## src/rtl/axi4_rd_master.sv

```systemverilog
// AXI4 read-channel master: turns a one-shot user request into a single INCR
// burst on AR/R and hands each beat back to the user with a completion pulse.
module axi4_rd_master (
    input  logic        clk,
    input  logic        rst_n,
    input  logic        rd_start,
    input  logic [29:0] rd_addr,
    input  logic [7:0]  rd_len,
    output logic [63:0] rd_data,
    output logic        rd_done,
    output logic        rd_ready,
    output logic        m_axi_r_handshake,
    output logic [3:0]  m_axi_arid,
    output logic [29:0] m_axi_araddr,
    output logic [7:0]  m_axi_arlen,
    output logic [2:0]  m_axi_arsize,
    output logic [1:0]  m_axi_arburst,
    output logic        m_axi_arlock,
    output logic [3:0]  m_axi_arcache,
    output logic [2:0]  m_axi_arprot,
    output logic [3:0]  m_axi_arqos,
    output logic        m_axi_arvalid,
    input  logic        m_axi_arready,
    input  logic [63:0] m_axi_rdata,
    input  logic [1:0]  m_axi_rresp,
    input  logic        m_axi_rlast,
    input  logic        m_axi_rvalid,
    output logic        m_axi_rready
);

    typedef enum logic [1:0] {IDLE, ADDR, DATA, DONE} state_e;

    state_e      state_q, state_d;
    logic        rd_start_d1_q;
    logic [29:0] araddr_q, araddr_d;
    logic [7:0]  arlen_q, arlen_d;
    logic        start_pulse;
    logic        unused_rresp;

    assign start_pulse  = rd_start & ~rd_start_d1_q;
    assign unused_rresp = ^m_axi_rresp;

    // NOTE: sequential state uses non-blocking assignments so every register
    // samples the pre-edge values, independent of statement order.
    always_ff @(posedge clk or negedge rst_n) begin
        if (!rst_n) begin
            state_q       <= IDLE;
            rd_start_d1_q <= 1'b0;
            araddr_q      <= '0;
            arlen_q       <= '0;
        end else begin
            state_q       <= state_d;
            rd_start_d1_q <= rd_start;
            araddr_q      <= araddr_d;
            arlen_q       <= arlen_d;
        end
    end

    // NOTE: every signal gets a default before the case so no path leaves it
    // unassigned, which would otherwise infer a latch.
    always_comb begin
        state_d  = state_q;
        araddr_d = araddr_q;
        arlen_d  = arlen_q;
        case (state_q)
            IDLE: begin
                if (start_pulse) begin
                    araddr_d = rd_addr;
                    arlen_d  = rd_len;
                    state_d  = ADDR;
                end
            end
            ADDR: if (m_axi_arready) state_d = DATA;
            DATA: if (m_axi_rvalid && m_axi_rlast) state_d = DONE;
            DONE: state_d = IDLE;
            default: state_d = IDLE;
        endcase
    end

    // Handshake controls decode straight from the registered state, so arvalid
    // has no combinational dependency on arready.
    always_comb begin
        m_axi_arvalid = (state_q == ADDR);
        m_axi_rready  = (state_q == DATA);
        rd_done       = (state_q == DONE);
        rd_ready      = (state_q == IDLE);
    end

    assign m_axi_r_handshake = m_axi_rvalid & m_axi_rready;
    assign rd_data           = m_axi_rdata;

    assign m_axi_araddr  = araddr_q;
    assign m_axi_arlen   = arlen_q;
    assign m_axi_arid    = 4'd0;
    assign m_axi_arsize  = 3'b011;
    assign m_axi_arburst = 2'b01;
    assign m_axi_arlock  = 1'b0;
    assign m_axi_arcache = 4'b0010;
    assign m_axi_arprot  = 3'd0;
    assign m_axi_arqos   = 4'd0;

endmodule

```

## config.mk

```make
export PLATFORM = asap7
export DESIGN_NAME = axi4_rd_master
export DESIGN_NICKNAME = d
export VERILOG_FILES = /design/src/rtl/axi4_rd_master.sv
export SDC_FILE = /design/constraint.sdc
export NUM_CORES = 1
export LEC_CHECK = 0
export ABC_AREA = 1
export ABC_CLOCK_PERIOD_IN_PS = 275
export BUFFER_PORTS_ARGS = -buffer_cell BUFx2_ASAP7_75t_R
export CAP_MARGIN = 10
export CORE_ASPECT_RATIO = 0.5
export CORE_MARGIN = 1
export CORE_UTILIZATION = 23
export CORNER = TC
export CTS_CLUSTER_DIAMETER = 10
export DETAILED_ROUTE_END_ITERATION = 12
export PLACE_DENSITY = 0.61
export SYNTH_ARGS = -nofsm -noshare
export SYNTH_HDL_FRONTEND = slang
export SYNTH_SLANG_ARGS = --single-unit
```

## constraint.sdc

```tcl
# times in ps, capacitances in fF
create_clock -name clk -period 275 [get_ports clk]
set_input_delay 55 -clock clk [delete_from_list [all_inputs] [get_ports clk]]
set_output_delay 55 -clock clk [all_outputs]
set_load 1 [all_outputs]
```

==> summary.md, run 1 <==
| Metric | Value |
|---|---|
| Status | `complete, no violations` |
| Unrepaired setup endpoints after global routing | `false` |
| Worst Skew | `2.42 ps` |
| HP Class | `input port to register` |
| Register area share after synthesis | `41.9%` |
| Longest Clk Path Bufs | `2` |
| CP delay by family, top | `flip-flops` |
| R2r setup slk | `65 ps` |
| Hold Startpoint | `rd_addr[10]` |
| Cell variety after synth | `17` |
| Slowest stage delay, CP | `73 ps` |
| Wl on M2 | `239 um` |
| Power Dens Cells | `20,900 nW/um2` |
| Headroom to the max-slew limit | `59.2%` |
| Largest net degree at the start of global routing | `42` |
| Total track usage | `4.20%` |
| H-tree depth | `2` |
| Filler cell count | `730` |
| M4 wire length | `65 um` |
| Final cell count without fillers | `442` |
| Ys flop type | `DFFASRHQNx1` |
| I/O pins | `238` |
| Synthesis warning total | `1` |
| Slew Limit Fails | `0` |
| Fin crit period | `266 ps` |
| Ys async rst share | `100%` |
| WP buf/inv | `3` |
| Routed wl M3 | `349 um` |
| Die Footprint | `219 um2` |
| Mapped Cells | `311` |
| Clock-pin slew on the worst setup and hold paths | `28 ps` |
| Global-route wire length before repair | `1160 um` |
| Die Y | `11.0 um` |
| Routed WL | `742 um` |
| Worst skew pair latency | `56 ps` |
| Core Footprint | `155 um2` |
| Post-route DRC | `0` |
| Placed insts | `431` |
| Critical path launch point type | `register` |
| Final GP Congestion | `0.525` |
| Total CTS buffers | `5` |
| CTS tree | `built` |
| Post-Layout Inst Area | `42.3 um2` |
| Overflow after GRT | `0` |
| Reg2reg end | `m_axi_araddr[7]$_DFFE_PN0P_` |
| Max Fclk | `3750 MHz` |
| Leakage | `25.2 nW` |
| Input/output buffers | `86` |
| WHS Endpoint | `m_axi_araddr[10]$_DFFE_PN0P_` |
| Crit path DAT | `211 ps` |
| Placed cell area | `41.2 um2` |
| Post-Syn Area | `37.1 um2` |
| Max-cap viol count | `0` |
| Starting Density | `23.9%` |
| Crit Path Class | `register to primary output` |
| CP max stage cell | `DFFASRHQNx1` |
| Post-DRT Antenna Nets | `0` |
| Hold path cells | `3` |
| Share of layout cells above drive strength 1 | `29.1%` |
| Vias/cell | `5.64` |
| Syn_area_per_cell | `0.119 um2` |
| Fin crit share | `96.9%` |
| Root Buffer Master | `BUFx4` |
| Worst Path Required | `220 ps` |
| Vias in the first global route | `2,407` |
| Post-DP HPWL | `561 um` |
| Diode count | `0` |
| Path depth of the worst reg2reg path | `5` |
| RR Startpoint | `state_q[1]$_DFFE_PN0P_` |
| DRT iter0 DRCs | `35` |
| Worst slew pin tran | `131 ps` |
| CTS sink count | `41` |
| IR drop worst, VDD | `3790 uV` |
| 1st-pass router iterations | `3` |
| Die width | `20.0 um` |
| Hold slack | `9.47 ps` |
| Site Rows | `32` |
| Final hold violation count | `0` |
| Cells along the critical path | `BUFx3 -> NAND2x1 -> INVx1 -> BUFx2` |
| Post-layout util | `27.3%` |
| Via count | `2,493` |
| WL per Instance | `1.68 um` |
| Synthesis-to-finish area growth | `14.2%` |
| Nets | `487` |
| Fin Setup TNS | `0 ps` |
| CP max FO | `5` |
| Final setup viols | `0` |
| Type of element capturing the critical path | `primary output` |
| Post-synthesis register bit count | `41` |
## stage by stage
stage	setup WS, ps	power (mW)
finish	8.57	0.883
global route	0.752	0.928
CTS	5.72	0.894
detailed placement	55.1	0.779
global placement	58.5	0.774
floorplan	61.1	0.664
## cell usage in the layout, fill, tap and decap left out, drive strengths merged
cell / instances
AND3: 1
INV: 82
TIEHI: 45
BUF: 103
DFFASRHQN: 41
OAI21: 76
AOI211: 1
AND2: 2
TIELO: 17
NAND2: 4
NOR3: 1
NOR2: 4
AOI21: 1
## layer usage
metal	part of all wire, %	global-route usage, %
M2	32	7.85
M3	47	8.36
M7	0	0
M4	8.8	1.68
M5	11	2.52
M6	0.54	0.421
## tightest hold or removal path, cell delays in order
cell and delay (ps):
BUFx2 15, INVx1 8, OAI21x1 8
## worst max path at each step
| stage | startpoint | to | slack [ps] | cells after the start |
|---|---|---|---|---|
| floorplan | state_q[1]$_DFFE_PN0P_ | m_axi_araddr[10]$_DFFE_PN0P_ | 61 | 5 |
| global placement | state_q[1]$_DFFE_PN0P_ | state_q[0]$_DFFE_PN0P_ | 58 | 4 |
| detailed placement | state_q[1]$_DFFE_PN0P_ | state_q[0]$_DFFE_PN0P_ | 55 | 4 |
| CTS | state_q[0]$_DFFE_PN0P_ | m_axi_rready | 6 | 4 |
| global route | state_q[0]$_DFFE_PN0P_ | m_axi_rready | 0.8 | 4 |
| finish | state_q[0]$_DFFE_PN0P_ | m_axi_rready | 9 | 4 |
## kinds of logic after synthesis
kind of cell	after synthesis	synth area share [%]
AOI/OAI and AO/OA	78	24.7
buffers and inverters	178	29.8
DFF	41	41.9
other	2	0.236
and+or+nand+nor	12	3.34
## power by group
part           total (mW)  switching, mW  internal, mW  leakage (nW)
Combinational       0.459          0.278         0.181          17.3
Clock               0.112         0.0636        0.0484          1.01
Sequential          0.312         0.0269         0.285          6.94
## cell type report
cell class                 count  area (um2)  share of cell area (%)
sequential                    41        15.5                    36.7
multi-input combinational     90        10.4                    24.6
timing repair buffer          97        7.45                    17.6
inverter                      80        3.53                    8.33
tie                           62        2.71                    6.40
tap                           64        1.87                    4.41
clock buffer                   6       0.685                    1.62
clock inverter                 2       0.160                   0.379
## sequential cells by signal, summed over array words and instances (netlist names)
name,cells
m_axi_araddr,30
rd_start_d1_q,1
state_q,2
m_axi_arlen,8
## synthesized netlist by cell type, types with 2 or more instances
| library cell | number | area share (%) |
|---|---|---|
| AND2x2 | 2 | 0.47 |
| BUFx2 | 92 | 18 |
| BUFx6f | 5 | 2.0 |
| DFFASRHQNx1 | 41 | 42 |
| INVx1 | 79 | 9.3 |
| NAND2x1 | 2 | 0.47 |
| NAND2x2 | 2 | 0.79 |
| NOR2x1 | 4 | 0.94 |
| OAI21x1 | 76 | 24 |
## repair_timing
| action | CTS | global route |
|---|---|---|
| endpoints found under the setup margin | 2 | 1 |
| pin swaps | 0 | 0 |
| cloned | 0 | 0 |
| gates resized for setup | 0 | 0 |
| setup buffers | 1 | 1 |
| hold buffers | 1 | 0 |
| hold endpoints to repair | 1 | 0 |
Note: power is estimated with default switching activity, not from simulation.
==> inputs of run 2 (changes only) <==
--- a/config.mk
+++ b/config.mk
@@ -8,3 +8,3 @@
 export ABC_AREA = 1
-export ABC_CLOCK_PERIOD_IN_PS = 275
+export ABC_CLOCK_PERIOD_IN_PS = 220
 export BUFFER_PORTS_ARGS = -buffer_cell BUFx2_ASAP7_75t_R
@@ -17,3 +17,3 @@
 export DETAILED_ROUTE_END_ITERATION = 12
-export PLACE_DENSITY = 0.61
+export PLACE_DENSITY = 0.63
 export SYNTH_ARGS = -nofsm -noshare
==> constraint.sdc (replaced) <==
# times in ps, capacitances in fF
create_clock -name clk -period 220 [get_ports clk]
set_input_delay 22 -clock clk [delete_from_list [all_inputs] [get_ports clk]]
set_output_delay 22 -clock clk [all_outputs]
set_load 1 [all_outputs]
==> summary.md, run 2 (synthesis gave the netlist of run 1 again) <==
| Metric | Value |
|---|---|
| DRT iter0 DRCs | `65 (+86%)` |
| Pre-CTS WS | `15.9 ps (-39.1 ps)` |
| Worst skew pair latency | `56 ps (about the same)` |
| Crit path DAT | `201 ps (-10 ps)` |
| Most used cell, CP | `BUFx3` |
| Total CTS buffers | `5 (unchanged)` |
| Crit Path Class | `register to primary output` |
| Input/output buffers | `86 (unchanged)` |
| Core Footprint | `155 um2 (unchanged)` |
| Final setup margin | `-3.24 ps (-11.8 ps)` |
| Worst Skew | `3.39 ps (+0.966 ps)` |
| Highest metal used | `M6` |
| Wl on M2 | `242 um (+1.3%)` |
| Synthesis-to-finish area growth | `31.4%` |
| Routed wl M3 | `407 um (+17%)` |
| CP max stage cell | `DFFASRHQNx1` |
| Fin crit period | `223 ps` |
| Vias/cell | `5.47 (-3.1%)` |
| I/O pins | `238 (unchanged)` |
| Max reg flops | `30 (unchanged)` |
| Routed WL | `794 um (+7.0%)` |
| Fin crit share | `101%` |
| Cells along the critical path | `BUFx3 -> INVx4 -> AND3x1 -> BUFx3` |
| Hold slack | `-6.73 ps (-16.2 ps)` |
| Global-route wire length before repair | `1270 um (+9.8%)` |
| Slowest stage delay, CP | `64 ps (-8 ps)` |
| Die width | `20.0 um (unchanged)` |
| Largest net degree at the start of global routing | `42 (unchanged)` |
| Worst slew pin tran | `200 ps (+69.6 ps)` |
| Post-layout util | `31.5% (+4.1 points)` |
| Final GP Congestion | `0.530 (+0.84%)` |
| H-tree depth | `2 (unchanged)` |
| Path depth of the worst reg2reg path | `6 (+1)` |
| 1st-pass router iterations | `3 (unchanged)` |
| Final setup viols | `2 (+2)` |
| Power Dens Cells | `24,000 nW/um2 (+15%)` |
| Nets | `570 (+17%)` |
| Commonest cells after routing, fill and taps aside | `162 x BUFx2, 77 x INVx1, 76 x OAI21x1` |
| Failing checks | `negative hold slack, negative setup slack` |
| M4 wire length | `56 um (-14%)` |
| Slew Limit Fails | `0 (unchanged)` |
| Post-route DRC | `0 (unchanged)` |
| Max-cap viol count | `0 (unchanged)` |
| Critical path launch point type | `register` |
| WL per Instance | `1.52 um (-9.7%)` |
| Post-DP HPWL | `556 um (-1.0%)` |
| Site Rows | `32 (unchanged)` |
| Share of layout cells above drive strength 1 | `42.4% (+13 points)` |
| CP max FO | `3 (-2)` |
| Longest Clk Path Bufs | `2 (unchanged)` |
| Status | `finished, violations left` |
| Vias in the first global route | `2,930 (+22%)` |
| CTS tree | `built` |
| Starting Density | `23.9% (unchanged)` |
| Via count | `2,865 (+15%)` |
| Unrepaired setup endpoints after global routing | `true` |
| Type of element capturing the critical path | `primary output` |
| Max Fclk | `4480 MHz` |
| Multi-input gate area | `10.5 um2 (+0.56%)` |
| Root Buffer Master | `BUFx4` |
| Most common cell after layout, fill and taps aside | `BUFx2` |
| IR drop worst, VDD | `6330 uV (+67%)` |
| Final hold violation count | `11 (+11)` |
| Diode count | `0 (unchanged)` |
| CTS sink count | `41 (unchanged)` |
| HP Class | `input port to asynchronous set/reset pin` |
| Overflow after GRT | `0 (unchanged)` |
| Leakage | `31.6 nW (+26%)` |
| Clock-pin slew on the worst setup and hold paths | `23 ps (-5 ps)` |
| Register Area | `15.5 um2 (unchanged)` |
| Total track usage | `4.50% (+0.31 points)` |
| Headroom to the max-slew limit | `37.4% (-22 points)` |
| Worst Path Required | `198 ps (-22 ps)` |
| Die Footprint | `219 um2 (unchanged)` |
| Die Y | `11.0 um (unchanged)` |
| Filler cell count | `784 (+7.4%)` |
| Post-DRT Antenna Nets | `0 (unchanged)` |
==> run 2: cell types whose count changed in the layout (fill, tap and decap cells not counted) <==
cell and change:
BUFx10 +1, BUFx2 +75, BUFx3 +7, BUFx6f +1, INVx1 -2, INVx2 +1
INVx3 -1, NAND2x1 -1, NAND2x2 +1
==> run 2: metal layers <==
layer / vias up / global-route usage, %
M7: - / 0
M6: 0 / 0.449
M5: 28 / 2.65
M4: 167 / 1.52
M3: 177 / 9.72
M2: 1425 / 7.86
M1: 1068 / -
==> run 2: worst paths after layout <==
path	start	slack, ps	to
max	state_q[1]$_DFFE_PN0P_	-3	m_axi_r_handshake
min	rst_n	-7	m_axi_araddr[25]$_DFFE_PN0P_
max reg2reg	state_q[0]$_DFFE_PN0P_	11	m_axi_araddr[23]$_DFFE_PN0P_
min reg2reg	m_axi_araddr[15]$_DFFE_PN0P_	65	m_axi_araddr[15]$_DFFE_PN0P_
max in group asynchronous	rst_n	179	m_axi_arlen[5]$_DFFE_PN0P_
min in group clk	rd_start	3	rd_start_d1_q$_DFF_PN0_
==> run 2: where the power goes <==
part	internal, mW	leakage [nW]	switching, mW
Sequential	0.357	6.94	0.0302
Clock	0.0609	0.904	0.0696
Combinational	0.279	23.8	0.371
==> run 2: layout make-up <==
type	count	share of cell area, %
Tie cell	62	5.57
Multi-Input combinational cell	90	21.5
Tap cell	64	3.83
Sequential cell	41	31.9
Timing Repair Buffer	180	28.3
Inverter	80	7.36
Clock buffer	7	1.56
==> run 2: through the flow <==
| stage | total power [mW] | setup TNS [ps] | instances | cell area [um2] |
|---|---|---|---|---|
| 6_report | 1.17 | -6.27 | 524 | 48.7 |
| 5_1_grt | 1.22 | -30.2 | 524 | 48.7 |
| 4_1_cts | 1.16 | -7.44 | 522 | 48.3 |
| 3_5_place_dp | 0.976 | 0 | 431 | 41.2 |
| 3_3_place_gp | 0.970 | 0 | 431 | 41.2 |
| 2_1_floorplan | 0.830 | 0 | 371 | 39.7 |
==> run 2: worst max-delay path, delay by kind of cell, from the launching register on <==
kind / cells / cell delay (ps)
flip-flops: 1 / 64
buffers and inverters: 3 / 56
AND/OR/NAND/NOR: 1 / 24
==> run 2: timing repair <==
| item | CTS | global route |
|---|---|---|
| pin swaps | 0 | 2 |
| hold buffers | 79 | 0 |
| setup buffers | 5 | 2 |
| setup endpoints to repair | 4 | 5 |
| resized for setup | 4 | 7 |
| endpoints found under the hold margin | 40 | 0 |
==> inputs of run 3 (changes only) <==
Settings changed: ABC_CLOCK_PERIOD_IN_PS 220 to 245, PLACE_DENSITY 0.63 to 0.61.
Clock period 220 ps to 245 ps, I/O delays scaled along.
==> summary.md, run 3 (synthesis gave the netlist of run 1 again) <==
| Metric | Value |
|---|---|
| Status | `complete, no violations` |
| Worst slew pin tran | `109 ps (-91.1 ps)` |
| Max Fclk | `4300 MHz` |
| Core Footprint | `155 um2 (unchanged)` |
| Most common cell after layout, fill and taps aside | `BUFx2` |
| Global-route wire length before repair | `1290 um (+1.8%)` |
| Unrepaired setup endpoints after global routing | `false` |
| Die Footprint | `219 um2 (unchanged)` |
| Slew Limit Fails | `0 (unchanged)` |
| CP max stage cell | `DFFASRHQNx1` |
| Crit Path Class | `register to primary output` |
| WL per Instance | `1.50 um (-0.69%)` |
| IR drop worst, VDD | `4650 uV (-26%)` |
| Final setup viols | `0 (-2)` |
| Post-layout util | `31.1% (-0.40 points)` |
| Type of element capturing the critical path | `primary output` |
| Total track usage | `4.59% (+0.093 points)` |
| Site Rows | `32 (unchanged)` |
| I/O pins | `238 (unchanged)` |
| HP Class | `input port to register` |
| Root Buffer Master | `BUFx4` |
| Register Area | `15.5 um2 (unchanged)` |
| Total CTS buffers | `5 (unchanged)` |
| CP delay by family, top | `flip-flops` |
| DRT iter0 DRCs | `54 (-17%)` |
| Longest Clk Path Bufs | `2 (unchanged)` |
| CTS sink count | `41 (unchanged)` |
| Post-DRT Antenna Nets | `0 (unchanged)` |
| Fin crit share | `94.8%` |
| Commonest cells after routing, fill and taps aside | `167 x BUFx2, 79 x INVx1, 76 x OAI21x1` |
| Leakage | `30.6 nW (-3.3%)` |
| Die Y | `11.0 um (unchanged)` |
| Nets | `567 (-0.53%)` |
| Hold slack | `1.66 ps (+8.39 ps)` |
| Post-DP HPWL | `563 um (+1.3%)` |
| Routed WL | `784 um (-1.3%)` |
| CP Launch Point | `state_q[1]$_DFFE_PN0P_` |
| H-tree depth | `2 (unchanged)` |
| CTS tree | `built` |
| Overflow after GRT | `0 (unchanged)` |
| Final GP Congestion | `0.522 (-1.4%)` |
| Worst Path Required | `221 ps (+22 ps)` |
| Slowest stage delay, CP | `75 ps (+11 ps)` |
| 1st-pass router iterations | `3 (unchanged)` |
| Max reg flops | `30 (unchanged)` |
| Diode count | `0 (unchanged)` |
| Post-route DRC | `0 (unchanged)` |
| Hold Startpoint | `rd_addr[25]` |
| Vias in the first global route | `2,948 (+0.61%)` |
| WP buf/inv | `2 (-1)` |
| Critical path launch point type | `register` |
| RR Startpoint | `state_q[0]$_DFFE_PN0P_` |
| Via count | `2,824 (-1.4%)` |
| Final hold violation count | `0 (-11)` |
| Input/output buffers | `86 (unchanged)` |
| Worst Skew | `2.98 ps (-0.406 ps)` |
| Largest net degree at the start of global routing | `39 (-7.1%)` |
| Share of layout cells above drive strength 1 | `41.4% (-1.0 points)` |
| Headroom to the max-slew limit | `65.9% (+28 points)` |
| R2r setup slk | `33 ps (+22 ps)` |
| Power Dens Cells | `21,000 nW/um2 (-13%)` |
| Power, Total | `1.01 mW (-14%)` |
| Vias/cell | `5.42 (-0.86%)` |
| Crit path DAT | `208 ps (+7 ps)` |
| Multi-input gate area | `10.4 um2 (-0.56%)` |
| Starting Density | `23.9% (unchanged)` |
| Clock-pin slew on the worst setup and hold paths | `24 ps (about the same)` |
| Die width | `20.0 um (unchanged)` |
| Max-cap viol count | `0 (unchanged)` |
| CP max FO | `3 (unchanged)` |
| Cells along the critical path | `INVx1 -> AND3x1 -> BUFx2` |
| Worst skew pair latency | `56 ps (about the same)` |
| Filler cell count | `746 (-4.8%)` |
| Synthesis-to-finish area growth | `29.8%` |
| Fin crit period | `232 ps` |
| Fin Setup TNS | `0 ps (+6.27 ps)` |
[run 3: path summary, 6_finish.rpt]
check                                                to  cells after the start
min in group asynchronous  m_axi_araddr[27]$_DFFE_PN0P_                      4
max reg2reg                m_axi_araddr[18]$_DFFE_PN0P_                      6
max in group asynchronous   m_axi_araddr[1]$_DFFE_PN0P_                      4
min                        m_axi_araddr[25]$_DFFE_PN0P_                      4
max                                   m_axi_r_handshake                      3
min reg2reg                m_axi_araddr[23]$_DFFE_PN0P_                      3
[run 3: power by group]
| part | switching [mW] | total (mW) | internal [mW] | leakage, nW |
|---|---|---|---|---|
| sequential | 0.0280 | 0.348 | 0.320 | 6.94 |
| combinational | 0.318 | 0.538 | 0.220 | 22.7 |
| clock | 0.0662 | 0.122 | 0.0559 | 0.981 |
[run 3: layout make-up]
class	count	share of cell area, %
Tap cell	64	3.88
Sequential cell	41	32.3
Tie cell	62	5.64
Multi-Input combinational cell	90	21.6
Inverter	80	7.33
Clock buffer	6	1.48
Clock inverter	1	0.152
Timing Repair Buffer	177	27.6
[run 3: metrics by stage]
step | setup slack [ps] | std cells | area [um2]
after floorplan | 31.1 | 371 | 39.7
after global placement | 26.0 | 431 | 41.2
after detailed placement | 25.5 | 431 | 41.2
after CTS | 5.93 | 520 | 48.0
after global routing | 2.18 | 521 | 48.1
final | 12.7 | 521 | 48.1
[run 3: what timing repair did]
item / 4_1_cts / 5_1_grt
hold buffers: 81 / 0
setup buffers: 1 / 1
gates cloned: 0 / 0
resized for setup: 0 / 0
setup endpoints to repair: 2 / 1
hold endpoints to repair: 63 / 0
[run 3: worst reg2reg max path, stage by stage (launching register included)]
cell,delay (ps)
DFFASRHQNx1,64
BUFx3,25
NAND2x2,15
INVx3,15
NAND2x2,31
BUFx6f,38
OAI21x1,20
[run 3: routing by layer]
layer	wire length, um	track usage [%]
M7	0	0
M6	4	0.421
M5	80	2.62
M4	56	1.59
M3	390	9.74
M2	252	8.31
